**config.mk**
```make
export PLATFORM = asap7
export DESIGN_NAME = mem_port_arbiter
export DESIGN_NICKNAME = d
export VERILOG_FILES = /design/src/rtl/mem_port_arbiter.sv
export SDC_FILE = /design/constraint.sdc
export NUM_CORES = 1
export LEC_CHECK = 0
export ABC_AREA = 1
export BUFFER_PORTS_ARGS = -buffer_cell BUFx2_ASAP7_75t_R
export CAP_MARGIN = 20
export CELL_PAD_IN_SITES_DETAIL_PLACEMENT = 0
export CELL_PAD_IN_SITES_GLOBAL_PLACEMENT = 1
export CORE_ASPECT_RATIO = 2
export CORE_UTILIZATION = 35
export CORNER = TC
export DETAILED_ROUTE_END_ITERATION = 10
export PLACE_DENSITY_LB_ADDON = 0.08
export SETUP_SLACK_MARGIN = 15.0
export SLEW_MARGIN = 20
export SYNTH_ARGS = -nofsm -noshare
export SYNTH_HDL_FRONTEND = slang
export SYNTH_SLANG_ARGS = --single-unit
export TNS_END_PERCENT = 50
```
**constraint.sdc**
```tcl
# times in ps, capacitances in fF
create_clock -name clk -period 230 [get_ports clk]
set_clock_uncertainty 10 [all_clocks]
set_input_delay 46 -clock clk [delete_from_list [all_inputs] [get_ports clk]]
set_output_delay 46 -clock clk [all_outputs]
set_load 2 [all_outputs]
```
**src/rtl/mem_port_arbiter.sv**
```systemverilog
// Two-port arbiter in front of an 8x8 bitcell memory: grants one request at a
// time, drives a one-cycle read/write strobe, holds address/data and captures read data.
module mem_port_arbiter #(
   parameter int ADDR_W = 3,
   parameter int DATA_W = 8,
   parameter bit RR_EN  = 1'b1
) (
   input  logic              clk,
   input  logic              reset,
   input  logic              p0_req,
   input  logic              p0_we,
   input  logic [ADDR_W-1:0] p0_adr,
   input  logic [DATA_W-1:0] p0_wdata,
   output logic              p0_ack,
   input  logic              p1_req,
   input  logic              p1_we,
   input  logic [ADDR_W-1:0] p1_adr,
   input  logic [DATA_W-1:0] p1_wdata,
   output logic              p1_ack,
   output logic [DATA_W-1:0] rdata,
   output logic              busy,
   output logic              mem_read,
   output logic              mem_write,
   output logic [ADDR_W-1:0] mem_adr,
   output logic [DATA_W-1:0] mem_din,
   input  logic [DATA_W-1:0] mem_dout
);

   typedef enum logic [1:0] {IDLE, ISSUE, ACCESS, RESP} state_t;

   state_t            state_reg, state_next;
   logic              grant_reg, grant_next;
   logic              last_grant_reg, last_grant_next;
   logic              op_we_reg, op_we_next;
   logic [ADDR_W-1:0] adr_reg, adr_next;
   logic [DATA_W-1:0] din_reg, din_next;
   logic [DATA_W-1:0] rdata_reg, rdata_next;

   logic [1:0]        req_vec, we_vec, ack_vec;
   logic [ADDR_W-1:0] adr_vec   [2];
   logic [DATA_W-1:0] wdata_vec [2];
   logic              sel, any_req;

   assign req_vec      = {p1_req, p0_req};
   assign we_vec       = {p1_we, p0_we};
   assign adr_vec[0]   = p0_adr;
   assign adr_vec[1]   = p1_adr;
   assign wdata_vec[0] = p0_wdata;
   assign wdata_vec[1] = p1_wdata;

   // Ack is suppressed while reset is asserted so an aborted access never completes.
   for (genvar gi = 0; gi < 2; gi++) begin : g_ack
      assign ack_vec[gi] = (state_reg == RESP) && (grant_reg == 1'(gi)) && !reset;
   end

   always_comb begin
      any_req = |req_vec;
      if (&req_vec) sel = RR_EN ? ~last_grant_reg : 1'b0;
      else          sel = req_vec[1];
   end

   always_comb begin
      state_next      = state_reg;
      grant_next      = grant_reg;
      last_grant_next = last_grant_reg;
      op_we_next      = op_we_reg;
      adr_next        = adr_reg;
      din_next        = din_reg;
      rdata_next      = rdata_reg;
      case (state_reg)
         IDLE:    state_next = any_req ? ISSUE : IDLE;
         ISSUE:   state_next = ACCESS;
         ACCESS: begin
            if (!op_we_reg) rdata_next = mem_dout;
            state_next = RESP;
         end
         RESP:    state_next = any_req ? ISSUE : IDLE;
         default: state_next = IDLE;
      endcase
      // Selection happens from IDLE and directly out of RESP for back-to-back service.
      if (any_req && (state_reg == IDLE || state_reg == RESP)) begin
         grant_next      = sel;
         last_grant_next = sel;
         op_we_next      = we_vec[sel];
         adr_next        = adr_vec[sel];
         din_next        = wdata_vec[sel];
      end
   end

   always_ff @(posedge clk) begin
      if (reset) begin
         state_reg      <= IDLE;
         grant_reg      <= 1'b0;
         last_grant_reg <= 1'b1;
         op_we_reg      <= 1'b0;
         adr_reg        <= '0;
         din_reg        <= '0;
         rdata_reg      <= '0;
      end else begin
         state_reg      <= state_next;
         grant_reg      <= grant_next;
         last_grant_reg <= last_grant_next;
         op_we_reg      <= op_we_next;
         adr_reg        <= adr_next;
         din_reg        <= din_next;
         rdata_reg      <= rdata_next;
      end
   end

   assign p0_ack    = ack_vec[0];
   assign p1_ack    = ack_vec[1];
   assign rdata     = rdata_reg;
   assign busy      = (state_reg != IDLE);
   assign mem_read  = (state_reg == ISSUE) && !op_we_reg;
   assign mem_write = (state_reg == ISSUE) && op_we_reg;
   assign mem_adr   = adr_reg;
   assign mem_din   = din_reg;

endmodule

```
==> results of run 1 <==
## layer usage
metal / up-vias / wire length [µm] / track usage (%)
M1: 715 / - / -
M2: 844 / 138 / 10.1
M3: 79 / 243 / 13.0
M4: 28 / 40 / 2.70
M5: 0 / 25 / 2.42
M6: 0 / 0 / 0
M7: - / 0 / 0
## area by class of cell
type	count	area (µm²)
Clock buffer	3	0.306
Inverter	60	3.12
Timing Repair Buffer	87	7.51
Tap cell	84	2.45
Timing Repair inverter	1	0.0875
Sequential cell	24	7.00
Fill cell	390	31.9
Multi-Input combinational cell	96	12.5
## report_power, final
group | total, mW | leakage (nW) | switching [mW] | internal (mW)
Sequential | 0.194 | 5.41 | 0.0191 | 0.175
Clock | 0.0610 | 0.358 | 0.0370 | 0.0240
Combinational | 0.336 | 20.9 | 0.179 | 0.157
## cell families (layout without fill, tap and decap cells)
kind of cell	Yosys count	after routing	share of synthesized area, %
AO/OA/AOI/OAI	44	44	21.8
AND/OR/NAND/NOR	51	51	30.0
XOR/XNOR	1	1	0.684
buffers and inverters	69	151	17.6
flip-flops	24	24	29.9
## cells in the mapped netlist
cell type,count
DFFHQNx1,24
NOR3x1,4
INVx5,1
NAND2x1,3
NOR2x2,9
BUFx2,5
OR2x2,1
INVx4,8
AOI21x1,21
OA21x2,1
NAND2x2,1
INVx1,49
INVx2,2
BUFx3,2
OAI21x1,22
NAND3x1,1
BUFx12f,2
XOR2x2,1
NOR2x1,17
AND2x2,3
NOR3x2,8
AND3x1,4
## worst min-delay path by stage
| stage | startpoint | to | cells past startpoint |
|---|---|---|---|
| 6_report | reset | grant_reg$_SDFFE_PP0P_ | 3 |
| 3_3_place_gp | reset | grant_reg$_SDFFE_PP0P_ | 2 |
| 4_1_cts | reset | grant_reg$_SDFFE_PP0P_ | 3 |
| 2_1_floorplan | reset | grant_reg$_SDFFE_PP0P_ | 1 |
| 3_5_place_dp | reset | grant_reg$_SDFFE_PP0P_ | 2 |
| 5_1_grt | reset | grant_reg$_SDFFE_PP0P_ | 3 |
## metrics by stage
| step | setup TNS (ps) | hold WS [ps] | util, % | power [mW] |
|---|---|---|---|---|
| 2_1_floorplan | -157 | 30.7 | - | 0.431 |
| 3_3_place_gp | -12.3 | 51.5 | 46.9 | 0.488 |
| 3_5_place_dp | -21.7 | 51.5 | 46.9 | 0.489 |
| 4_1_cts | -111 | 5.52 | 50.7 | 0.593 |
| 5_1_grt | -212 | 4.82 | 50.8 | 0.615 |
| 6_report | -126 | 5.43 | 50.8 | 0.590 |
## worst max-delay path, stage by stage (launching register included)
cell,delay (ps)
DFFHQNx1,71
BUFx3,28
AND3x1,26
BUFx3,20
## timing repair
action / in CTS / in global routing
endpoints found under the setup margin: 20 / 28
hold buffers: 9 / 0
gates resized for setup: 19 / 2
pin swaps: 12 / 15
cloned: 0 / 1
hold endpoints to repair: 9 / 0
setup buffers: 7 / 0
==> impl_results.md, run 1 <==
* Drt wl/cell at 1.26 µm
* Period minus WS final at 254 ps
* Worst Hold Class: in2reg
* R2R depth at 8
* Final Hold Fails at 0
* Num rows at 42
* Gr usage total at 5.81%
* Startpoint Class: register
* Area share of the largest cell type after synthesis at 29.9%
* Post-place setup slack at -2.57 ps
* First-pass DRT Iterations at 2
* Rel. slew slack at 83.7%
* Global-route wire length before repair at 772 µm
* Die width at 7.79 µm
* Die height at 13.6 µm
* Initial DRC count at 5
* # diodes at 0
* Vias in the first global route at 1832
* Clock slew at reported path FFs at 26 ps
* Synthesized flop and latch total at 24
* Design area at 33.0 µm²
* Syn Nets at 225
* VDD IR-drop max at 8490 µV
* Routed Antenna Nets at 0
* Final period utilization at 111%
* Core area at 64.9 µm²
* Fin nets at 309
* Final Max Slew Viols at 0
* Vias per Instance at 4.69
* Status: finished, violations left
* Fmax at 3930 MHz
* Synth Instances at 189
* WP data arrival at 198 ps
* DRC at 0
* Max-Cap Viols at 0
* # IOs at 60
* Via count at 1666
* Buffers added on ports at 59
* Final setup vio count at 11
* Gpl congestion at 0.503
* Root Driver: BUFx4
* Largest cells by area after synthesis: DFFHQNx1, OAI21x1, AOI21x1, NOR3x2, INVx1
* Final WL at 448 µm
* Failing checks: setup timing
* Ys Warns at 1
* PD cells at 17900 nW/µm²
* Leak pwr at 26.6 nW
* Most common cell after layout, fill and taps aside: BUFx2
* Setup WS post-layout at -24.4 ps
* Total grt overflow at 0
* Clock Latency Late Sink at 53 ps
* Worst Setup End Kind: primary output
* Synth area leader: DFFHQNx1
* Final std cells w/o fill at 355
* Placed insts at 335
* CTS tree: built
* Ratio of cells with drive above 1 in the final layout at 47.6%
* Initial Util at 36.1%
* CTS sink cnt at 24
* H-tree depth at 1
* Post-detail-place hpwl at 367 µm
* Crit-path max FO at 4
* Largest net degree at the start of global routing at 18
* Total CTS buffers at 3
* Most frequent cells in the layout: BUFx2, INVx1, DFFHQNx1
* Synth cell types at 22
* Reg2reg setup slack at -4 ps
* Worst R2R Start: state_reg[0]$_SDFF_PP0_
* CTS Buffer Depth at 2
* Seq/Total Area, Yosys at 29.9%
* Synthesized cell area at 23.4 µm²
* Worst Tran Pin Value at 52.2 ps
* Area growth, synth to finish at 40.7%
* Synthesized area per cell at 0.124 µm²
* Unrepaired setup endpoints after global routing: yes
* Die area at 106 µm²
* CP Class: reg2out
* Area post-placement at 30.5 µm²
* Reg2reg end: mem_din[0]$_SDFFE_PP0P_
* Critical Path Source: state_reg[1]$_SDFF_PP0_
* Required @ worst endpoint at 174 ps
* Crit path capture: mem_write
(Power assumes the default switching activity.)
==> inputs of run 2 (changes only) <==
==> constraint.sdc (replaced) <==
# times in ps, capacitances in fF
create_clock -name clk -period 230 [get_ports clk]
set_clock_uncertainty 10 [all_clocks]
set_input_delay 46 -clock clk [delete_from_list [all_inputs] [get_ports clk]]
set_output_delay 46 -clock clk [all_outputs]
set_load 10 [all_outputs]
==> run 2 against run 1 <==
The run still ends with setup timing unresolved. First-iteration DRC count rose to 4.8 times the previous value. Utilization up 4.9 points. Total power up 26%. Non-clock buffer count up 6. Worst setup slack worse by 8.5 ps. Sequential share of layout area down 1.8 points. Die area unchanged. Final cell count up 2.3%. Sequential power about the same. Critical path depth up 1. Hold slack worse by 0.64 ps.
==> impl_results.md, run 2 (synthesis gave the netlist of run 1 again) <==
* Failing checks: setup timing
* Final Max Slew Viols at 0
* Leak pwr at 33.6 nW
* H-tree depth at 1
* Core area at 64.9 µm²
* Die width at 7.79 µm
* Final setup vio count at 13
* Crit-path max FO at 3
* Fin nets at 316
* Vias per Instance at 4.64
* Fmax at 3800 MHz
* Power consumption at 0.744 mW
* CTS tree: built
* Status: finished, violations left
* Most common cell after layout, fill and taps aside: BUFx2
* Largest net degree at the start of global routing at 19
* Drt wl/cell at 1.29 µm
* Vias in the first global route at 1821
* Via count at 1684
* First-pass DRT Iterations at 2
* Initial Util at 36.1%
* Root Driver: BUFx4
* Switching power at 0.341 mW
* Initial DRC count at 24
* Final setup TNS at -161 ps
* CP Class: reg2out
* Num rows at 42
* PD cells at 20600 nW/µm²
* CTS sink cnt at 24
* Required @ worst endpoint at 174 ps
* CTS Buffer Depth at 2
* Final period utilization at 114%
* Rel. slew slack at 72.5%
* Total grt overflow at 0
* Worst Tran Pin Value at 88.1 ps
* Total CTS buffers at 3
* Net Sw Frac at 45.9%
* VDD IR-drop max at 12200 µV
* Int Power at 0.403 mW
* Final WL at 467 µm
* # diodes at 0
* Worst Setup End Kind: primary output
* Clock slew at reported path FFs at 26 ps
* Clock share of power at 9.6%
* Die height at 13.6 µm
* R2R depth at 7
* Ratio of cells with drive above 1 in the final layout at 53.8%
* Period minus WS final at 263 ps
* Global-route wire length before repair at 790 µm
* Most frequent cells in the layout: BUFx2, INVx1, BUFx6f
* Buffers added on ports at 59
* Post-detail-place hpwl at 365 µm
* Final Hold Fails at 0
* Max-Cap Viols at 0
* WP data arrival at 207 ps
* # IOs at 60
* Area growth, synth to finish at 54.4%
* Worst Hold Class: in2reg
* Part of the power in registers at 26.4%
* Setup WS post-layout at -33.0 ps
* Hold Path Depth at 3
* Gr usage total at 6.00%
* Startpoint Class: register
* DRC at 0
* Routed Antenna Nets at 0
* Gpl congestion at 0.485
* Unrepaired setup endpoints after global routing: yes
* Clock Latency Late Sink at 54 ps
* Fillers at 390
* Combinational power share at 64.0%
* Die area at 106 µm²
==> run 2: cell count changes in the layout (fill, tap and decap cells not counted), sizes merged <==
cell / delta
BUF: +7
AND2: +1
==> run 2: worst paths after layout <==
kind | startpoint | endpoint | slack [ps]
max | state_reg[0]$_SDFF_PP0_ | p0_ack | -33
min reg2reg | mem_din[2]$_SDFFE_PP0P_ | mem_din[2]$_SDFFE_PP0P_ | 58
min | reset | grant_reg$_SDFFE_PP0P_ | 5
max reg2reg | state_reg[0]$_SDFF_PP0_ | mem_adr[2]$_SDFFE_PP0P_ | -3
==> run 2: through the flow <==
step                instance area [µm²]  util [%]  instances  setup WS (ps)  hold slack (ps)
floorplan                          23.4         -        189          -16.2             30.7
global placement                   30.4      46.9        336           3.49             51.1
detailed placement                 30.4      46.9        336           2.39             51.3
CTS                                33.9      52.2        356          -35.7             2.52
global route                       36.2      55.8        363          -41.2             2.66
finish                             36.2      55.8        363          -33.0             4.79
==> run 2: repair_timing <==
item / 4_1_cts / 5_1_grt
hold buffers: 9 / 0
gates resized for setup: 67 / 33
hold endpoints to repair: 9 / 0
setup buffers: 6 / 6
setup endpoints to repair: 39 / 43
gates cloned: 1 / 1
pin swaps: 22 / 13
==> run 2: worst max-delay path, cell delays in order, from the launching register on <==
cell,delay (ps)
DFFHQNx1,59
BUFx3,27
NOR2x2,12
AND3x1,29
BUFx6f,24
==> run 2: final cells by class <==
type / count / area (µm²) / share of cell area, %
Clock buffer: 4 / 0.423 / 1.17
Inverter: 60 / 3.19 / 8.82
Multi-Input combinational cell: 97 / 13.3 / 36.6
Sequential cell: 24 / 7.01 / 19.4
Tap cell: 84 / 2.45 / 6.77
Timing Repair Buffer: 93 / 9.74 / 26.9
Timing Repair inverter: 1 / 0.117 / 0.322
==> run 2: per-layer routing <==
layer | routed length [µm] | up-vias | track usage (%)
M3 | 251 | 82 | 13.2
M4 | 40 | 32 | 2.29
M7 | 0 | - | 0
M1 | - | 728 | -
M2 | 142 | 842 | 10.3
M6 | 0 | 0 | 0
M5 | 33 | 0 | 3.38
==> run 2: power by group through the flow <==
stage                     sequential [mW]  combinational, mW  clock, mW
after floorplan                     0.199              0.318          0
after global placement              0.200              0.375          0
after detailed placement            0.200              0.376          0
after CTS                           0.194              0.434     0.0754
after global routing                0.198              0.496     0.0773
final                               0.196              0.476     0.0716
==> inputs of run 3 (changes only) <==
--- a/config.mk
+++ b/config.mk
@@ -6,7 +6,7 @@
 export NUM_CORES = 1
 export LEC_CHECK = 0
 export ABC_AREA = 1
-export BUFFER_PORTS_ARGS = -buffer_cell BUFx2_ASAP7_75t_R
+export BUFFER_PORTS_ARGS = -buffer_cell BUFx4_ASAP7_75t_R
 export CAP_MARGIN = 20
 export CELL_PAD_IN_SITES_DETAIL_PLACEMENT = 0
 export CELL_PAD_IN_SITES_GLOBAL_PLACEMENT = 1
@@ -14,7 +14,7 @@
 export CORE_UTILIZATION = 35
 export CORNER = TC
 export DETAILED_ROUTE_END_ITERATION = 10
-export PLACE_DENSITY_LB_ADDON = 0.08
+export PLACE_DENSITY_LB_ADDON = 0.1
 export SETUP_SLACK_MARGIN = 15.0
 export SLEW_MARGIN = 20
 export SYNTH_ARGS = -nofsm -noshare
==> run 3 against run 2 <==
The flow still finishes with violations (setup timing). Die area unchanged. Critical path depth unchanged. Clock-buffer cell count decreased by 1. Largest power group unchanged. Via count decreased by 4.9%.
==> impl_results.md, run 3 (synthesis gave the netlist of run 1 again) <==
* Critical path's top delay family: flip-flops
* Crit-path max FO at 3
* PD cells at 20600 nW/µm²
* Global-route wire length before repair at 747 µm
* Initial DRC count at 16
* Vias per Instance at 4.56
* Vias in the first global route at 1715
* Final period utilization at 115%
* Period minus WS final at 265 ps
* Die width at 7.79 µm
* Root Driver: BUFx4
* DRC at 0
* Total CTS buffers at 3
* H-tree depth at 1
* Rel. slew slack at 81.1%
* Gr usage total at 5.66%
* Num rows at 42
* Max-Cap Viols at 0
* Post-place setup slack at 9.60 ps
* Required @ worst endpoint at 174 ps
* Hold_sp: mem_dout[6]
* Final Max Slew Viols at 0
* WP data arrival at 209 ps
* Via count at 1601
* Worst Setup End Kind: primary output
* Buffers added on ports at 59
* CTS tree: built
* Worst Hold Class: in2reg
* Ratio of cells with drive above 1 in the final layout at 46.1%
* Status: finished, violations left
* Die height at 13.6 µm
* Routed Antenna Nets at 0
* Total grt overflow at 0
* Post-detail-place hpwl at 372 µm
* Unrepaired setup endpoints after global routing: yes
* # IOs at 60
* Setup WS post-layout at -35.2 ps
* Design area at 35.3 µm²
* Worst Tran Pin Value at 60.4 ps
* Most frequent cells in the layout: INVx1, BUFx4, BUFx6f
* Final setup vio count at 17
* Drt wl/cell at 1.27 µm
* Reg2reg setup slack at -22 ps
* Worst-path cell chain: NOR2x1, BUFx3, AND3x1, BUFx6f
* Largest net degree at the start of global routing at 24
* Leak pwr at 32.6 nW
* Max incr delay on CP at 63 ps
* # diodes at 0
* CTS sink cnt at 24
* Fin nets at 305
* Gpl congestion at 0.492
* CP Class: reg2out
* Failing checks: setup timing
* First-pass DRT Iterations at 2
* Die area at 106 µm²
* Critical Path Source: state_reg[0]$_SDFF_PP0_
* Area growth, synth to finish at 50.5%
* Clock slew at reported path FFs at 25 ps
* Fillers at 386
* Slowest-stage cell, CP: DFFHQNx1
* VDD IR-drop max at 9620 µV
* Fmax at 3770 MHz
* Clock Latency Late Sink at 53 ps
* Final WL at 445 µm
* Area post-placement at 32.8 µm²
* Worst R2R Start: state_reg[0]$_SDFF_PP0_
* Final Hold Fails at 0
* Core area at 64.9 µm²
* WP buf/inv at 2
* Startpoint Class: register
* CTS Buffer Depth at 2
* Initial Util at 36.1%
* Most common cell after layout, fill and taps aside: INVx1
[run 3: changes by cell type in the layout (fill, tap and decap cells not counted), moves of 5 or more]
cell	delta
BUFx2	-43
BUFx3	-5
BUFx4	+35
INVx1	+7
INVx2	-7
[run 3: routing by layer]
| layer | vias up | wire length, µm | GRT usage, % |
|---|---|---|---|
| M7 | - | 0 | 0 |
| M6 | 0 | 0 | 0 |
| M5 | 0 | 24 | 2.50 |
| M4 | 32 | 37 | 2.33 |
| M3 | 73 | 244 | 12.9 |
| M2 | 789 | 137 | 9.63 |
| M1 | 707 | - | - |
[run 3: repair_timing]
action                                 in CTS  in global routing
setup endpoints to repair                  30                 41
setup buffers                               3                  3
hold buffers                                1                  0
endpoints found under the hold margin       1                  0
pin swaps                                   3                  5
resized for setup                          32                 24
gates cloned                                0                  1
[run 3: report_power, final]
group | leakage [nW] | internal, mW | switching [mW] | total (mW)
clock network | 0.358 | 0.0240 | 0.0370 | 0.0609
logic | 26.8 | 0.203 | 0.271 | 0.474
registers | 5.41 | 0.175 | 0.0181 | 0.193
total | 32.6 | 0.402 | 0.326 | 0.727
[run 3: path summary, 6_finish.rpt]
path / depth (start not counted) / end
setup / recovery: 4 / p1_ack
hold reg to reg: 3 / rdata[6]$_SDFFE_PP0P_
hold / removal: 3 / rdata[6]$_SDFFE_PP0P_
setup reg to reg: 8 / op_we_reg$_SDFFE_PP0P_
[run 3: cell type report]
cell class	count	area [µm²]	area share [%]
tap	84	2.45	6.94
timing repair inverter	1	0.117	0.331
sequential	24	7.00	19.8
multi-input combinational	96	12.4	35.2
timing repair buffer	83	9.89	28.0
inverter	60	3.12	8.84
clock buffer	3	0.306	0.868
[run 3: tightest hold or removal path, delay by kind of cell]
family | cells | cell delay (ps)
buffers and inverters | 2 | 31
AOI/OAI and AO/OA | 1 | 9
[run 3: through the flow]
stage	power (mW)	instances	TNS, ps	hold WS [ps]	util [%]
2_1_floorplan	0.517	189	-159	30.7	-
3_3_place_gp	0.619	340	0	55.4	50.5
3_5_place_dp	0.620	340	0	55.6	50.5
4_1_cts	0.697	347	-175	5.10	52.4
5_1_grt	0.753	351	-498	5.42	54.4
6_report	0.727	351	-332	6.13	54.4
